===== config.mk =====
export PLATFORM = asap7
export DESIGN_NAME = rriot_port_conditioner_flat
export DESIGN_NICKNAME = d
export VERILOG_FILES = /design/src/rtl/rriot_pkg.sv /design/src/rtl/rriot_port_conditioner_if.sv /design/src/rtl/port_debounce.sv /design/src/rtl/rriot_port_conditioner.sv /design/src/flat_wrapper.sv
export SDC_FILE = /design/constraint.sdc
export NUM_CORES = 1
export LEC_CHECK = 0
export ABC_AREA = 1
export ABC_CLOCK_PERIOD_IN_PS = 402
export BUFFER_PORTS_ARGS = -buffer_cell BUFx4_ASAP7_75t_R
export CAP_MARGIN = 20
export CORE_MARGIN = 2
export CORE_UTILIZATION = 40
export CORNER = BC
export DETAILED_ROUTE_END_ITERATION = 8
export GPL_TIMING_DRIVEN = 0
export SLEW_MARGIN = 20
export SYNTH_ARGS = -nofsm -noshare
export SYNTH_HDL_FRONTEND = slang
export SYNTH_HIERARCHICAL = 1
export SYNTH_MINIMUM_KEEP_SIZE = 0
export SYNTH_SLANG_ARGS = --single-unit

===== constraint.sdc =====
# times in ps, capacitances in fF
create_clock -name phi2 -period 402 [get_ports phi2]
set_clock_uncertainty 20 [all_clocks]
set_input_delay 80.4 -clock phi2 [delete_from_list [all_inputs] [get_ports phi2]]
set_output_delay 80.4 -clock phi2 [all_outputs]
set_load 10 [all_outputs]

===== src/rtl/rriot_pkg.sv =====
// Shared types and constants for the RRIOT port front end.
// Idle port level, default debounce window and the 8-bit port type.
package rriot_pkg;

    typedef logic [7:0] port_t;

    localparam port_t PORT_IDLE        = 8'hFF;
    localparam int    DEBOUNCE_DEFAULT = 16;

endpackage


===== src/rtl/rriot_port_conditioner_if.sv =====
// Pin, debounced-port and edge/IRQ bundle of the port conditioner.
// master drives pins and controls; slave is the conditioner itself.
interface rriot_port_conditioner_if;
    import rriot_pkg::*;

    port_t pa_pin;
    port_t pb_pin;
    port_t pai;
    port_t pbi;
    port_t pa_changed;
    port_t pb_changed;
    logic  edge_sel;
    logic  edge_irq_en;
    logic  edge_ack;
    logic  edge_flag;
    logic  irq_n;

    modport master (
        output pa_pin, pb_pin, edge_sel, edge_irq_en, edge_ack,
        input  pai, pbi, pa_changed, pb_changed, edge_flag, irq_n
    );

    modport slave (
        input  pa_pin, pb_pin, edge_sel, edge_irq_en, edge_ack,
        output pai, pbi, pa_changed, pb_changed, edge_flag, irq_n
    );

endinterface


===== src/rtl/port_debounce.sv =====
// One pin: two-flop synchroniser, debounce counter, stable level
// and a one-cycle pulse whenever the accepted level changes.
module port_debounce #(
    parameter int   DEBOUNCE_CYCLES = 16,
    parameter logic RESET_VAL       = 1'b1
) (
    input  logic clk,
    input  logic rst,
    input  logic pin,
    output logic level,
    output logic changed
);

    localparam int CNT_W = $clog2(DEBOUNCE_CYCLES + 1);
    localparam logic [CNT_W-1:0] LAST = CNT_W'(DEBOUNCE_CYCLES - 1);

    logic             s1;
    logic             s2;
    logic [CNT_W-1:0] count;

    // Bring the asynchronous pin into the clock domain.
    always_ff @(posedge clk or posedge rst) begin
        if (rst) begin
            s1 <= RESET_VAL;
            s2 <= RESET_VAL;
        end else begin
            s1 <= pin;
            s2 <= s1;
        end
    end

    // Accept a new level only after an unbroken run of differing samples.
    always_ff @(posedge clk or posedge rst) begin
        if (rst) begin
            count   <= '0;
            level   <= RESET_VAL;
            changed <= 1'b0;
        end else begin
            changed <= 1'b0;
            if (s2 == level) begin
                count <= '0;
            end else if (count == LAST) begin
                level   <= s2;
                count   <= '0;
                changed <= 1'b1;
            end else begin
                count <= count + CNT_W'(1);
            end
        end
    end

endmodule


===== src/rtl/rriot_port_conditioner.sv =====
// RRIOT port input front end: sync + debounce of PA/PB and a
// PA edge detector with latched flag and active-low interrupt.
module rriot_port_conditioner
    import rriot_pkg::*;
#(
    parameter int DEBOUNCE_CYCLES = DEBOUNCE_DEFAULT,
    parameter int EDGE_PIN        = 7
) (
    input logic phi2,
    input logic rst,
    rriot_port_conditioner_if.slave bus
);

    port_t pai_int;
    port_t pbi_int;
    port_t pa_chg;
    port_t pb_chg;
    logic  edge_set;
    logic  flag_q;
    logic  flag_d;

    for (genvar i = 0; i < 8; i++) begin : g_bit
        port_debounce #(
            .DEBOUNCE_CYCLES(DEBOUNCE_CYCLES),
            .RESET_VAL      (PORT_IDLE[i])
        ) u_pa (
            .clk    (phi2),
            .rst    (rst),
            .pin    (bus.pa_pin[i]),
            .level  (pai_int[i]),
            .changed(pa_chg[i])
        );

        port_debounce #(
            .DEBOUNCE_CYCLES(DEBOUNCE_CYCLES),
            .RESET_VAL      (PORT_IDLE[i])
        ) u_pb (
            .clk    (phi2),
            .rst    (rst),
            .pin    (bus.pb_pin[i]),
            .level  (pbi_int[i]),
            .changed(pb_chg[i])
        );
    end

    // A debounced change to the selected polarity sets the flag; set beats ack.
    always_comb begin
        edge_set = 1'b0;
        flag_d   = flag_q;
        edge_set = pa_chg[EDGE_PIN] && (pai_int[EDGE_PIN] == bus.edge_sel);
        flag_d   = edge_set || (flag_q && !bus.edge_ack);
    end

    // Latched edge flag, held until acknowledged.
    always_ff @(posedge phi2 or posedge rst) begin
        if (rst) begin
            flag_q <= 1'b0;
        end else begin
            flag_q <= flag_d;
        end
    end

    assign bus.pai        = pai_int;
    assign bus.pbi        = pbi_int;
    assign bus.pa_changed = pa_chg;
    assign bus.pb_changed = pb_chg;
    assign bus.edge_flag  = flag_q;
    assign bus.irq_n      = ~(flag_q & bus.edge_irq_en);

endmodule


===== src/flat_wrapper.sv =====
// flat-port wrapper written by rule: the top's interface ports become plain ports
module rriot_port_conditioner_flat import rriot_pkg::*;
#(
    parameter int DEBOUNCE_CYCLES = DEBOUNCE_DEFAULT,
    parameter int EDGE_PIN        = 7
)
  (phi2, rst, bus_pa_pin, bus_pb_pin, bus_edge_sel, bus_edge_irq_en, bus_edge_ack, bus_pai, bus_pbi, bus_pa_changed, bus_pb_changed, bus_edge_flag, bus_irq_n);
  rriot_port_conditioner_if bus_i ();
  input logic phi2;
  input logic rst;
  input wire logic [$bits(bus_i.pa_pin)-1:0] bus_pa_pin;
  input wire logic [$bits(bus_i.pb_pin)-1:0] bus_pb_pin;
  input wire logic [$bits(bus_i.edge_sel)-1:0] bus_edge_sel;
  input wire logic [$bits(bus_i.edge_irq_en)-1:0] bus_edge_irq_en;
  input wire logic [$bits(bus_i.edge_ack)-1:0] bus_edge_ack;
  output wire logic [$bits(bus_i.pai)-1:0] bus_pai;
  output wire logic [$bits(bus_i.pbi)-1:0] bus_pbi;
  output wire logic [$bits(bus_i.pa_changed)-1:0] bus_pa_changed;
  output wire logic [$bits(bus_i.pb_changed)-1:0] bus_pb_changed;
  output wire logic [$bits(bus_i.edge_flag)-1:0] bus_edge_flag;
  output wire logic [$bits(bus_i.irq_n)-1:0] bus_irq_n;
  assign bus_i.pa_pin = bus_pa_pin;
  assign bus_i.pb_pin = bus_pb_pin;
  assign bus_i.edge_sel = bus_edge_sel;
  assign bus_i.edge_irq_en = bus_edge_irq_en;
  assign bus_i.edge_ack = bus_edge_ack;
  assign bus_pai = bus_i.pai;
  assign bus_pbi = bus_i.pbi;
  assign bus_pa_changed = bus_i.pa_changed;
  assign bus_pb_changed = bus_i.pb_changed;
  assign bus_edge_flag = bus_i.edge_flag;
  assign bus_irq_n = bus_i.irq_n;
  rriot_port_conditioner #(.DEBOUNCE_CYCLES(DEBOUNCE_CYCLES), .EDGE_PIN(EDGE_PIN)) u_core (.phi2(phi2), .rst(rst), .bus(bus_i));
endmodule

==> results of run 1 <==
## critical path, cell delays in order (launching register included)
cell and delay [ps]:
DFFASRHQNx1 50, INVx1 23, BUFx4 32
## metrics by stage
stage               std cells  area, sq um
floorplan                 747        101.7
global placement          913        110.4
detailed placement        913        110.4
CTS                       958        117.2
global route              961        117.4
finish                    961        117.4
## power by group
part	switching, mW	internal (mW)
Sequential	0.0211	0.371
Combinational	0.0578	0.0364
Clock	0.239	0.301
## cell usage after synthesis (all sizes together)
library cell / number / area share [%]
XNOR2: 16 / 2.7
OAI21: 34 / 4.1
XOR2: 16 / 2.7
AND2: 16 / 1.5
OR2: 1 / 0.091
AND3: 64 / 5.8
INV: 164 / 7.5
NAND2: 97 / 8.8
NAND3: 16 / 4.9
NOR2: 33 / 4.0
TIEHI: 17 / 0.77
DFFASRHQN: 145 / 57
## path summary, 6_finish.rpt
check                      slack [ps]                               startpoint                                     end
max                               134   u_core/g_bit[7].u_pa/level$_DFFE_PP1P_                              bus_pai[7]
min                                 9        u_core/g_bit[1].u_pb/s1$_DFF_PP1_       u_core/g_bit[1].u_pb/s2$_DFF_PP1_
max reg2reg                       252  u_core/g_bit[1].u_pb/count[0]$_DFF_PP0_  u_core/g_bit[1].u_pb/level$_DFFE_PP1P_
min reg2reg                         9        u_core/g_bit[1].u_pb/s1$_DFF_PP1_       u_core/g_bit[1].u_pb/s2$_DFF_PP1_
max in group asynchronous         284                                      rst       u_core/g_bit[2].u_pb/s2$_DFF_PP1_
min in group asynchronous          14                                      rst          u_core/bus.edge_flag$_DFF_PP0_
## metal layers
layer  vias to the layer above  wire length (um)  GRT usage (%)
M6                           0                 0              0
M7                           -                 0              0
M2                        3000               518          9.557
M1                        2076                 -              -
M5                           0                36          1.362
M4                          41               108          2.258
M3                         201               724          9.975
## logic make-up (layout without fill, tap and decap cells)
family | after synthesis | count (layout) | synth area share [%]
AO/OA/AOI/OAI | 34 | 34 | 4.128
XOR/XNOR | 32 | 32 | 5.342
buffers and inverters | 164 | 266 | 7.497
flip-flops | 145 | 145 | 57.22
other | 17 | 145 | 0.7740
AND/OR/NAND/NOR | 227 | 227 | 25.04
## cell type report
class,count,area (sq um),area share (%)
clock buffers,20,4.010,3.415
tie cells,145,6.342,5.402
repair buffers,70,6.678,5.687
well taps,112,3.266,2.782
multi-input cells,293,33.15,28.24
flip-flops and latches,145,54.97,46.81
clock inverters,12,1.793,1.527
inverters,164,7.203,6.134
## layout by cell type, fill, tap and decap left out, drive strengths merged, types with 3 or more instances in the layout
| master | n |
|---|---|
| BUF | 90 |
| TIEHI | 145 |
| DFFASRHQN | 145 |
| XNOR2 | 16 |
| INV | 173 |
| AND2 | 16 |
| NAND3 | 16 |
| AND3 | 64 |
| OAI21 | 34 |
| NOR2 | 33 |
| NAND2 | 97 |
| XOR2 | 16 |
| CKINVDC | 3 |
==> out/qor.yml, run 1 <==
first_global_vias: 5364
htreeDepth: 4
critPathKind: "flop to primary output"
cts_setup_buffers: 0
rsz0062_at_grt: "false"
via_count: 5318
ys_ff_latch: 145
synth_area_per_cell_sq_um: 0.1552
reg_top3: "u_core/g_bit.u_pa/count: 40 flops, u_core/g_bit.u_pb/count: 40 flops"
via_per_inst: 5.534
nets: 857
firstDrtPassIters: 4
clkTransAtPathRegs_ps: 13
fill_cells: 1128
ant_nets: 0
dpl.hpwl_um: 1061
yosysUniqueCellTypes: 14
drive_gt1_share_pct: 21.79
core_sq_um: 233.5
hold_path_depth: 1
clock_sinks: 145
rows: 56
power_density_nw_per_um2: 8737
arrival_ps: 168
yosysWarningCount: 49
finalMaxSlewViolations: 0
whs_ps: 8.895
routedWlPerCell_um: 1.442
drt-initial-drc-count: 98
reg2reg_depth: 5
syn_area_sq_um: 96.07
max_freq_ghz: 3.731
fin_util_pct: 50.28
hold_class: "flop to flop"
leakage_nw: 54.16
pre_cts_ws_ps: 170.9
numCtsBuffers: 17
cts_hold_buf: 13
syn_inst: 619
route.detailed.drc: 0
num_antenna_cells: 0
tightest_slew_ps: 66.57
finalSetupTns_ps: 0
cts_root_buffer: "BUFx4"
grt_max_degree: 18
cts_tree: "built"
synthToLayoutAreaGrowth_pct: 22.22
hold_viol: 0
design.die.area_sq_um: 380.1
ir_worst_vdd_mv: 3.203
io_buffers: 54
track_usage_pct: 4.741
setup_ws_ps: 134.0
grt_pass1_wl_um: 2435
run_status: "complete, no violations"
yosysSeqAreaShare_pct: 57.22
total_power_mw: 1.026
fin_crit_sh_pct: 66.67
crit_path_start_kind: "flop"
final.min_clock_period_ps: 268.0
relSlewSlack_pct: 79.20
finalWeightedCongestion: 0.5437
start_util_pct: 41.14
endpoint_kind: "primary output"
maxCapViolCount: 0
clk_latency_ps: 63
cts_resized: 0
required_ps: 302
cts_max_path_buffers: 2
wl_um: 1386
die_h_um: 19.50
io_pins: 55
die_w_um: 19.50
grt_overflow: 0
finalSetupViolCount: 0
worst-path-max-fanout: 4
(Power assumes the default switching activity.)
==> inputs of run 2 (changes only) <==
--- a/config.mk
+++ b/config.mk
@@ -6,7 +6,7 @@
 export NUM_CORES = 1
 export LEC_CHECK = 0
 export ABC_AREA = 1
-export ABC_CLOCK_PERIOD_IN_PS = 402
+export ABC_CLOCK_PERIOD_IN_PS = 250
 export BUFFER_PORTS_ARGS = -buffer_cell BUFx4_ASAP7_75t_R
 export CAP_MARGIN = 20
 export CORE_MARGIN = 2
==> constraint.sdc (replaced) <==
# times in ps, capacitances in fF
create_clock -name phi2 -period 250 [get_ports phi2]
set_clock_uncertainty 20 [all_clocks]
set_input_delay 50 -clock phi2 [delete_from_list [all_inputs] [get_ports phi2]]
set_output_delay 50 -clock phi2 [all_outputs]
set_load 10 [all_outputs]
==> out/qor.yml, run 2 (same netlist as run 1, synthesis figures left out) <==
relSlewSlack_pct: 79.27
drt-initial-drc-count: 90
htreeDepth: 4
cts_setup_buffers: 0
reg_top3: "u_core/g_bit.u_pa/count: 40 flops, u_core/g_bit.u_pb/count: 40 flops"
cts_resized: 0
start_util_pct: 41.14
reg2reg_from: "u_core/g_bit[1].u_pb/count[0]$_DFF_PP0_"
core_sq_um: 233.5
grt_overflow: 0
design.die.area_sq_um: 380.1
drive_gt1_share_pct: 25.14
hold_class: "input pin to flop"
track_usage_pct: 4.821
route.detailed.drc: 0
nets: 895
cts_root_buffer: "BUFx4"
leakage_nw: 55.84
finalWeightedCongestion: 0.5437
numCtsBuffers: 17
routedWlPerCell_um: 1.414
slowest_stage: "DFFASRHQNx1"
power_density_nw_per_um2: 13830
clkTransAtPathRegs_ps: 15
io_pins: 55
mostFrequentLayoutCell: "INVx1"
synthToLayoutAreaGrowth_pct: 25.10
firstDrtPassIters: 4
wl_m4_um: 104
required_ps: 180
min-delay-start: "bus_pb_pin[0]"
grt_max_degree: 18
clock_power_share_pct: 52.3
pwr-share-comb_pct: 9.9
crit_path_cell_trace: "INVx1, BUFx4"
wl_um: 1413
fin_crit_sh_pct: 94.96
clock_sinks: 145
ir_worst_vdd_mv: 5.156
placed_cells: 913
arrival_ps: 167
finalMaxSlewViolations: 0
io_buffers: 54
rows: 56
critPathKind: "flop to primary output"
pwr-share-seq_pct: 37.9
switchingPower_uw: 515.0
grt_pass1_wl_um: 2483
maxCapViolCount: 0
wl_m3_um: 748
reg2reg_to: "u_core/g_bit[1].u_pb/level$_DFFE_PP1P_"
run_status: "complete, no violations"
finalSetupViolCount: 0
num_antenna_cells: 0
crit_path_start_kind: "flop"
finalSetupTns_ps: 0
p_int_mw: 1.147
endpoint_kind: "primary output"
tightest_slew_ps: 66.35
final_cells: 999
cts_tree: "built"
die_w_um: 19.50
max_freq_ghz: 4.212
hold_path_depth: 4
worst-path-max-fanout: 4
cts_hold_buf: 54
reg2reg_depth: 5
cts_max_path_buffers: 2
clk_latency_ps: 63
dpl.hpwl_um: 1061
whs_endpoint: "u_core/g_bit[0].u_pb/s1$_DFF_PP1_"
first_global_vias: 5534
layout_common_cells: "INVx1 (162), DFFASRHQNx1 (145), TIEHIx1 (145)"
ant_nets: 0
wl_m2_um: 528
fill_cells: 1139
via_per_inst: 5.477
cp_slowest_stage_delay_ps: 50
hold_viol: 0
rsz0062_at_grt: "false"
swShare_pct: 30.98
ff2ff_setup_slack_ps: 100
via_count: 5472
final.min_clock_period_ps: 237.4
die_h_um: 19.50
==> run 2: changes by cell type in the layout (fill, tap and decap cells not counted), sizes merged <==
cell  change
BUF      +38
==> run 2: cell type report <==
class                           instances  area (sq um)  area share (%)
Clock buffer                           20         4.010           3.336
Sequential cell                       145         54.97           45.74
Multi-Input combinational cell        293         33.15           27.59
Tie cell                              145         6.342           5.277
Inverter                              164         7.203           5.993
Timing Repair Buffer                  108         9.448           7.861
Clock inverter                         12         1.793           1.492
Tap cell                              112         3.266           2.717
==> run 2: how the worst max path moves through the flow <==
stage | startpoint | end | cells after the start
after floorplan | u_core/bus.edge_flag$_DFF_PP0_ | bus_irq_n | 2
after global placement | u_core/g_bit[7].u_pa/level$_DFFE_PP1P_ | bus_pai[7] | 2
after detailed placement | u_core/g_bit[7].u_pa/level$_DFFE_PP1P_ | bus_pai[7] | 2
after CTS | u_core/g_bit[7].u_pa/level$_DFFE_PP1P_ | bus_pai[7] | 2
after global routing | u_core/g_bit[7].u_pa/level$_DFFE_PP1P_ | bus_pai[7] | 2
final | u_core/g_bit[7].u_pa/level$_DFFE_PP1P_ | bus_pai[7] | 2
==> run 2: per-layer routing <==
metal	vias up	track usage, %	share of wire [%]
M6	0	0	0
M4	39	2.288	7.4
M5	0	1.383	2.3
M3	184	10.29	53
M2	3097	9.549	37
M1	2152	-	-
M7	-	0	0
==> run 2: power groups by stage <==
| stage | Clock, mW | Sequential (mW) | Combinational (mW) |
|---|---|---|---|
| floorplan | 0 | 0.640 | 0.123 |
| global placement | 0 | 0.642 | 0.143 |
| detailed placement | 0 | 0.643 | 0.146 |
| CTS | 0.883 | 0.630 | 0.164 |
| global route | 0.909 | 0.631 | 0.175 |
| finish | 0.869 | 0.630 | 0.164 |
==> run 2: critical path, delay by kind of cell, from the launching register on <==
kind	cells	cell delay, ps
buffers and inverters	2	54
DFF	1	50
==> run 2: through the flow <==
stage                     utilization (%)  hold WS, ps  setup slack (ps)  cell area [sq um]  total power, mW
after CTS                           51.47        2.033             11.11              120.2            1.677
after global routing                51.47        2.338             4.553              120.2            1.715
after detailed placement            47.30        11.28             77.70              110.4           0.7884
final                               51.47        6.182             12.61              120.2            1.662
after global placement              47.30        10.98             79.44              110.4           0.7841
after floorplan                         -        10.83             78.61              101.7           0.7628
